==> config.mk <==
export PLATFORM = ihp-sg13g2
export DESIGN_NAME = multiword_add_seq_flat
export DESIGN_NICKNAME = d
export VERILOG_FILES = /design/src/rtl/multiword_add_seq_pkg.sv /design/src/rtl/multiword_add_seq_if.sv /design/src/rtl/multiword_add_seq_cla.sv /design/src/rtl/multiword_add_seq.sv /design/src/flat_wrapper.sv
export SDC_FILE = /design/constraint.sdc
export NUM_CORES = 2
export LEC_CHECK = 0
export BUFFER_PORTS_ARGS = -buffer_cell sg13g2_buf_4
export CORE_UTILIZATION = 30
export CTS_CLUSTER_SIZE = 6
export DETAILED_ROUTE_END_ITERATION = 10
export MAX_ROUTING_LAYER = Metal4
export SYNTH_ARGS = -nofsm -noshare
export SYNTH_HDL_FRONTEND = slang
export SYNTH_SLANG_ARGS = --single-unit
==> constraint.sdc <==
create_clock -name clk -period 33.2 [get_ports clk]
set_clock_uncertainty 0.05 [all_clocks]
set_input_delay 0 -clock clk [delete_from_list [all_inputs] [get_ports clk]]
set_output_delay 0 -clock clk [all_outputs]
set_load 0.1 [all_outputs]
==> src/rtl/multiword_add_seq_pkg.sv <==
// Shared definitions for the sequential multi-word adder: FSM encoding, word width and
// the 4-bit propagate/generate helper used by the CLA.
package multiword_add_seq_pkg;

  localparam int unsigned WORD_W     = 64;
  localparam int unsigned NWORDS_DEF = 4;

  localparam logic [1:0] ST_IDLE = 2'd0;
  localparam logic [1:0] ST_ADD  = 2'd1;
  localparam logic [1:0] ST_DONE = 2'd2;

  typedef logic [WORD_W-1:0] word_t;

  function automatic int unsigned cnt_width(input int unsigned nwords);
    return (nwords < 2) ? 1 : $clog2(nwords);
  endfunction

  // Returns {group propagate, group generate} for a 4-wide slice.
  function automatic logic [1:0] pg4(input logic [3:0] p, input logic [3:0] g);
    logic gen;
    gen = g[3] | (p[3] & g[2]) | (p[3] & p[2] & g[1]) | (p[3] & p[2] & p[1] & g[0]);
    return {&p, gen};
  endfunction

endpackage

==> src/rtl/multiword_add_seq_if.sv <==
// Request/response bundle for multiword_add_seq; op_sub exists only when MWADD_SUB_EN is
// defined.
interface multiword_add_seq_if
  import multiword_add_seq_pkg::*;
#(
  parameter int unsigned NWORDS = NWORDS_DEF
) ();

  logic                     req_valid;
  logic                     req_ready;
  logic [WORD_W*NWORDS-1:0] op_a;
  logic [WORD_W*NWORDS-1:0] op_b;
  logic                     cin;
`ifdef MWADD_SUB_EN
  logic                     op_sub;
`endif
  logic                     rsp_valid;
  logic                     rsp_ready;
  logic [WORD_W*NWORDS-1:0] rsp_sum;
  logic                     rsp_cout;

  modport master (
`ifdef MWADD_SUB_EN
    output op_sub,
`endif
    output req_valid, op_a, op_b, cin, rsp_ready,
    input  req_ready, rsp_valid, rsp_sum, rsp_cout
  );

  modport slave (
`ifdef MWADD_SUB_EN
    input  op_sub,
`endif
    input  req_valid, op_a, op_b, cin, rsp_ready,
    output req_ready, rsp_valid, rsp_sum, rsp_cout
  );

endinterface

==> src/rtl/multiword_add_seq_cla.sv <==
// 64-bit two-level carry-lookahead adder (4-bit groups, 16-bit blocks) with group
// propagate/generate outputs for cascading.
module CLA_64bit
  import multiword_add_seq_pkg::*;
(
  input  word_t a,
  input  word_t b,
  input  logic  cin,
  output word_t sum,
  output logic  cout,
  output logic  pg,
  output logic  gg
);

   word_t       p;
   word_t       g;
   word_t       c;
   logic [15:0] p1;
   logic [15:0] g1;
   logic [15:0] c1;
   logic [3:0]  p2;
   logic [3:0]  g2;
   logic [4:0]  c2;

   always_comb begin
      p = a ^ b;
      g = a & b;
      for (int k = 0; k < 16; k++) begin
         {p1[k], g1[k]} = pg4(p[4*k +: 4], g[4*k +: 4]);
      end
      for (int j = 0; j < 4; j++) begin
         {p2[j], g2[j]} = pg4(p1[4*j +: 4], g1[4*j +: 4]);
      end
      // Block carries first, then fan out to groups and bits inside each block.
      c2[0] = cin;
      for (int j = 0; j < 4; j++) begin
         c2[j+1] = g2[j] | (p2[j] & c2[j]);
      end
      for (int k = 0; k < 16; k++) begin
         if (k % 4 == 0) c1[k] = c2[k/4];
         else            c1[k] = g1[k-1] | (p1[k-1] & c1[k-1]);
      end
      for (int i = 0; i < 64; i++) begin
         if (i % 4 == 0) c[i] = c1[i/4];
         else            c[i] = g[i-1] | (p[i-1] & c[i-1]);
      end
      sum      = p ^ c;
      cout     = c2[4];
      {pg, gg} = pg4(p2, g2);
   end

endmodule

==> src/rtl/multiword_add_seq.sv <==
// Sequential NWORDS x 64-bit adder: one word per cycle through a shared CLA, valid/ready
// on both sides. Defining MWADD_SUB_EN adds op_sub (A - B via ~B with carry-in forced to 1).
module multiword_add_seq
  import multiword_add_seq_pkg::*;
#(
   parameter int unsigned NWORDS = NWORDS_DEF
) (
   input logic                clk,
   input logic                rst,
   multiword_add_seq_if.slave bus
);

   localparam int unsigned      CNT_W = cnt_width(NWORDS);
   localparam int unsigned      OP_W  = WORD_W * NWORDS;
   localparam logic [CNT_W-1:0] LAST  = CNT_W'(NWORDS - 1);

   if (NWORDS < 2 || NWORDS > 8) begin : g_bad_nwords
      $error("multiword_add_seq: NWORDS must be in 2..8");
   end

   logic [1:0]       state_q, state_d;
   logic [CNT_W-1:0] cnt_q, cnt_d;
   logic             carry_q, carry_d;
   logic [OP_W-1:0]  a_q, a_d;
   logic [OP_W-1:0]  b_q, b_d;
   logic [OP_W-1:0]  sum_q, sum_d;
   logic             cout_q, cout_d;

   word_t a_word;
   word_t b_word;
   word_t cla_sum;
   logic  cla_cout;
   logic  unused_pg;
   logic  unused_gg;
   logic  init_carry;

`ifdef MWADD_SUB_EN
   logic sub_q, sub_d;

   assign init_carry = bus.op_sub ? 1'b1 : bus.cin;
   assign b_word     = sub_q ? ~b_q[WORD_W*int'(cnt_q) +: WORD_W]
                             :  b_q[WORD_W*int'(cnt_q) +: WORD_W];
`else
   assign init_carry = bus.cin;
   assign b_word     = b_q[WORD_W*int'(cnt_q) +: WORD_W];
`endif

   assign a_word = a_q[WORD_W*int'(cnt_q) +: WORD_W];

   CLA_64bit u_cla (
      .a    (a_word),
      .b    (b_word),
      .cin  (carry_q),
      .sum  (cla_sum),
      .cout (cla_cout),
      .pg   (unused_pg),
      .gg   (unused_gg)
   );

   always_comb begin
      state_d = state_q;
      cnt_d   = cnt_q;
      carry_d = carry_q;
      a_d     = a_q;
      b_d     = b_q;
      sum_d   = sum_q;
      cout_d  = cout_q;
`ifdef MWADD_SUB_EN
      sub_d   = sub_q;
`endif
      unique case (state_q)
         ST_IDLE: begin
            if (bus.req_valid) begin
               a_d     = bus.op_a;
               b_d     = bus.op_b;
               cnt_d   = '0;
               carry_d = init_carry;
`ifdef MWADD_SUB_EN
               sub_d   = bus.op_sub;
`endif
               state_d = ST_ADD;
            end
         end
         ST_ADD: begin
            sum_d[WORD_W*int'(cnt_q) +: WORD_W] = cla_sum;
            carry_d = cla_cout;
            // Counter parks on the last word rather than wrapping.
            if (cnt_q == LAST) begin
               cout_d  = cla_cout;
               state_d = ST_DONE;
            end else begin
               cnt_d = cnt_q + 1'b1;
            end
         end
         ST_DONE: begin
            if (bus.rsp_ready) state_d = ST_IDLE;
         end
         default: state_d = ST_IDLE;
      endcase
   end

   always_ff @(posedge clk or posedge rst) begin
      if (rst) begin
         state_q <= ST_IDLE;
         cnt_q   <= '0;
         carry_q <= 1'b0;
         a_q     <= '0;
         b_q     <= '0;
         sum_q   <= '0;
         cout_q  <= 1'b0;
      end else begin
         state_q <= state_d;
         cnt_q   <= cnt_d;
         carry_q <= carry_d;
         a_q     <= a_d;
         b_q     <= b_d;
         sum_q   <= sum_d;
         cout_q  <= cout_d;
      end
   end

`ifdef MWADD_SUB_EN
   always_ff @(posedge clk or posedge rst) begin
      if (rst) sub_q <= 1'b0;
      else     sub_q <= sub_d;
   end
`endif

   assign bus.req_ready = (state_q == ST_IDLE);
   assign bus.rsp_valid = (state_q == ST_DONE);
   assign bus.rsp_sum   = sum_q;
   assign bus.rsp_cout  = cout_q;

endmodule

==> src/flat_wrapper.sv <==
// flat-port wrapper written by rule: the top's interface ports become plain ports
module multiword_add_seq_flat import multiword_add_seq_pkg::*;
#(
   parameter int unsigned NWORDS = NWORDS_DEF
)
  (clk, rst, bus_req_valid, bus_op_a, bus_op_b, bus_cin, bus_rsp_ready, bus_req_ready, bus_rsp_valid, bus_rsp_sum, bus_rsp_cout);
  multiword_add_seq_if #(.NWORDS(NWORDS)) bus_i ();
  input logic clk;
  input logic rst;
  input wire logic [$bits(bus_i.req_valid)-1:0] bus_req_valid;
  input wire logic [$bits(bus_i.op_a)-1:0] bus_op_a;
  input wire logic [$bits(bus_i.op_b)-1:0] bus_op_b;
  input wire logic [$bits(bus_i.cin)-1:0] bus_cin;
  input wire logic [$bits(bus_i.rsp_ready)-1:0] bus_rsp_ready;
  output wire logic [$bits(bus_i.req_ready)-1:0] bus_req_ready;
  output wire logic [$bits(bus_i.rsp_valid)-1:0] bus_rsp_valid;
  output wire logic [$bits(bus_i.rsp_sum)-1:0] bus_rsp_sum;
  output wire logic [$bits(bus_i.rsp_cout)-1:0] bus_rsp_cout;
  assign bus_i.req_valid = bus_req_valid;
  assign bus_i.op_a = bus_op_a;
  assign bus_i.op_b = bus_op_b;
  assign bus_i.cin = bus_cin;
  assign bus_i.rsp_ready = bus_rsp_ready;
  assign bus_req_ready = bus_i.req_ready;
  assign bus_rsp_valid = bus_i.rsp_valid;
  assign bus_rsp_sum = bus_i.rsp_sum;
  assign bus_rsp_cout = bus_i.rsp_cout;
  multiword_add_seq #(.NWORDS(NWORDS)) u_core (.clk(clk), .rst(rst), .bus(bus_i));
endmodule
==> summary.md <==
| Metric | Value |
|---|---|
| Cell mode on critical path | `buf_1` |
| Total wire length | `204 mm` |
| Post-Syn Area per Cell | `24.2 sq um` |
| Mux share of post-synthesis cell area | `22.3%` |
| Fraction of layout cells with a size suffix above 1 | `21.1%` |
| Worst slew pin tran | `0.774 ns` |
| DR vias | `30300` |
| # nets final | `5112` |
| Max-Cap Viols | `0` |
| Final setup viols | `0` |
| FF+latch count, synth | `774` |
| Critical Path Start Type | `register` |
| Most instantiated cells after synthesis | `dfrbpq_1, mux2_1, nand2_1, o21ai_1, buf_1` |
| Clock root buffer master | `buf_16` |
| Metal3 wire len | `80.5 mm` |
| Most common cell in the netlist | `dfrbpq_1` |
| Vias in the first global route | `29800` |
| Initial antenna violation count | `3` |
| Status | `complete, but fails checks` |
| Clock Sinks | `774` |
| Via-to-Cell Ratio | `6.59` |
| PortBufs | `775` |
| Leading area contributor after synthesis | `dfrbpq_1` |
| Initial Util | `30.1%` |
| Die H | `498 um` |
| Clock transition at path regs | `0.02 ns` |
| First-pass GRT wire length | `264 mm` |
| Simple-gate portion of the synthesized area | `6.46%` |
| Core area | `213000 sq um` |
| RSZ-0062 raised after global routing | `false` |
| Crit path time final | `5.20 ns` |
| Post-Synthesis Cells | `2659` |
| Yosys cell types | `37` |
| Rows | `122` |
| CP max stage cell | `a221oi_1` |
| Critical Path End Type | `register` |
| Max_slew headroom | `69.1%` |
| DRT Metal2 WL | `111 mm` |
| Worst Hold Class | `input pin to register` |
| Syn_nets | `3176` |
| Worst-skew pair later-pin latency | `0.43 ns` |
| Ys Warns | `1` |
| Dpl hpwl | `141 mm` |
| Total Routing Usage GR | `13.2%` |
| Slew Limit Fails | `0` |
| Crit-path max FO | `8` |
| DR pass1 iterations | `5` |
| Reg2Reg Depth | `20` |
| Violated checks | `fanout limit` |
| Area grow syn2layout | `51.6%` |
| CTS tree | `built` |
| Mapped cell area | `64300 sq um` |
| GP Congestion | `0.780` |
| Final Cycle Share | `15.7%` |
| Largest net degree at the start of global routing | `17` |
| Largest family of logic cells by synthesized area | `multiplexers` |
| Routed length on Metal4 | `12.5 mm` |
| Die ar. | `248000 sq um` |
| Hold path cells | `3` |
| Max-fanout violation count | `1` |
| Final ANT Viol Nets | `0` |
| Sequence of cells on the critical path | `buf_1, buf_1, buf_1, buf_1, buf_1, buf_1, buf_1, mux4_1, xor2_1, and3_1, and2_2, a21o_1, nand3_1, o21ai_1, buf_1, a221oi_1, a221oi_1, a21oi_2, xnor2_1, o21ai_1` |
| GRT overflow | `0` |
| Req. time, crit path | `33.41 ns` |
| Cts bufs inserted | `178` |
| Tap Count | `0` |
| Die width | `498 um` |
| Drt wl/cell | `44.3 um` |
| Seq/Total Area, Yosys | `58.9%` |
| Setup bufs post-CTS | `0` |
| Final Hold Viols | `0` |
| Fmax | `192 MHz` |
| Share of the synthesized area in the top cell type | `58.9%` |
| # H-tree levels | `5` |
| Post-synth top flop | `dfrbpq_1` |
| Crit path DAT | `5.41 ns` |
| Critical setup path kind | `register to register` |
| Setup TNS | `0 ns` |
| CP peak stage delay | `0.46 ns` |
| Post-synthesis compound-gate area fraction | `5.75%` |
| # IOs | `776` |
| Post-cts gate resize count | `0` |
| DRC viols | `0` |
| Synth area leaders | `dfrbpq_1, mux2_1, mux4_1` |
| Max Root-Sink Buffers | `4` |
| DRT iter0 DRCs | `2311` |
| XOR/XNOR Fraction of Synth Area | `2.89%` |
layout by cell type, fill, tap and decap left out, drive strengths merged:
master and n:
xor2 37, inv 16, o21ai 296, nor2b 5
antennanp 5, and3 4, xnor2 91, mux4 128
nor3 6, mux2 520, or2 39, a21oi 38
or4 1, nor4 5, or3 6, nand4 7
a21o 13, nand3 29, nand2 300, nand2b 9
and2 30, dlygate4sd3 837, dfrbpq 774, a221oi 22
a22oi 14, buf 1291, nor2 71, nand3b 5
what timing repair did:
action                                  in CTS  in global routing
hold buffers                               587                250
endpoints found under the hold margin      524                250
endpoints found under the setup margin       0                  0
critical path: cells and delay by family (launching register included):
family / cells / cell delay, ns
buffers and inverters: 8 / 2.49
AOI/OAI and AO/OA: 6 / 1.31
and+or+nand+nor: 3 / 0.39
xor gates and xnor gates: 2 / 0.36
muxes: 1 / 0.23
DFF: 1 / 0.19
metal layers:
metal	share of wire [%]	GRT usage, %
Metal4	6.1	0.618
Metal2	54	24.3
Metal3	39	14.3
Metal5	0	-
logic make-up (layout without fill, tap and decap cells):
kind of cell / Yosys count / count (layout)
other cells: 0 / 5
compound gates: 383 / 383
mux: 648 / 648
flops: 774 / 774
buf+inv: 209 / 2144
simple gates: 517 / 517
xor+xnor: 128 / 128
state kept, by name, summed over array words and instances, names as in the netlist:
name                 flops
u_core.cnt_q             2
u_core.carry_q           1
u_core.a_q             256
u_core.bus.rsp_cout      1
u_core.bus.rsp_sum     256
u_core.state_q           2
u_core.b_q             256
stage by stage:
| stage | util (%) | cells | instance area, sq um | worst slack [ns] | hold slack (ns) |
|---|---|---|---|---|---|
| finish | 45.7 | 4599 | 97500 | 28.00 | 0.123 |
| global route | 45.7 | 4596 | 97500 | 27.52 | -0.0191 |
| CTS | 43.8 | 4344 | 93400 | 27.96 | 0.000173 |
| detailed placement | 35.5 | 3578 | 75700 | 27.99 | 0.145 |
| global placement | 35.5 | 3578 | 75700 | 28.10 | 0.145 |
| floorplan | - | 2659 | 64300 | 19.97 | 0.0780 |
final timing paths:
| path | start | end | slack (ns) |
|---|---|---|---|
| worst max-delay path | u_core.cnt_q[1] | u_core.bus.rsp_sum[182] | 28.00 |
| worst min-delay path | bus_op_a[53] | u_core.a_q[53] | 0.12 |
| worst max register to register | u_core.cnt_q[1] | u_core.bus.rsp_sum[182] | 28.00 |
| worst min register to register | u_core.bus.rsp_sum[80] | u_core.bus.rsp_sum[80] | 0.23 |
| max in group asynchronous | rst | u_core.a_q[35] | 30.24 |
| min in group asynchronous | rst | u_core.b_q[65] | 0.22 |
area by class of cell:
cell class | count | area, sq um
Fill cell | 11200 | 116000
Sequential cell | 774 | 37900
Timing Repair Buffer | 1949 | 27400
Multi-Input combinational cell | 1676 | 24000
Clock buffer | 179 | 8120
Inverter | 16 | 87.1
Antenna cell | 5 | 27.2
Power is left out: the tool's default activity adds up to more than one toggle a clock period on the data nets, which glitch-free logic cannot reach.
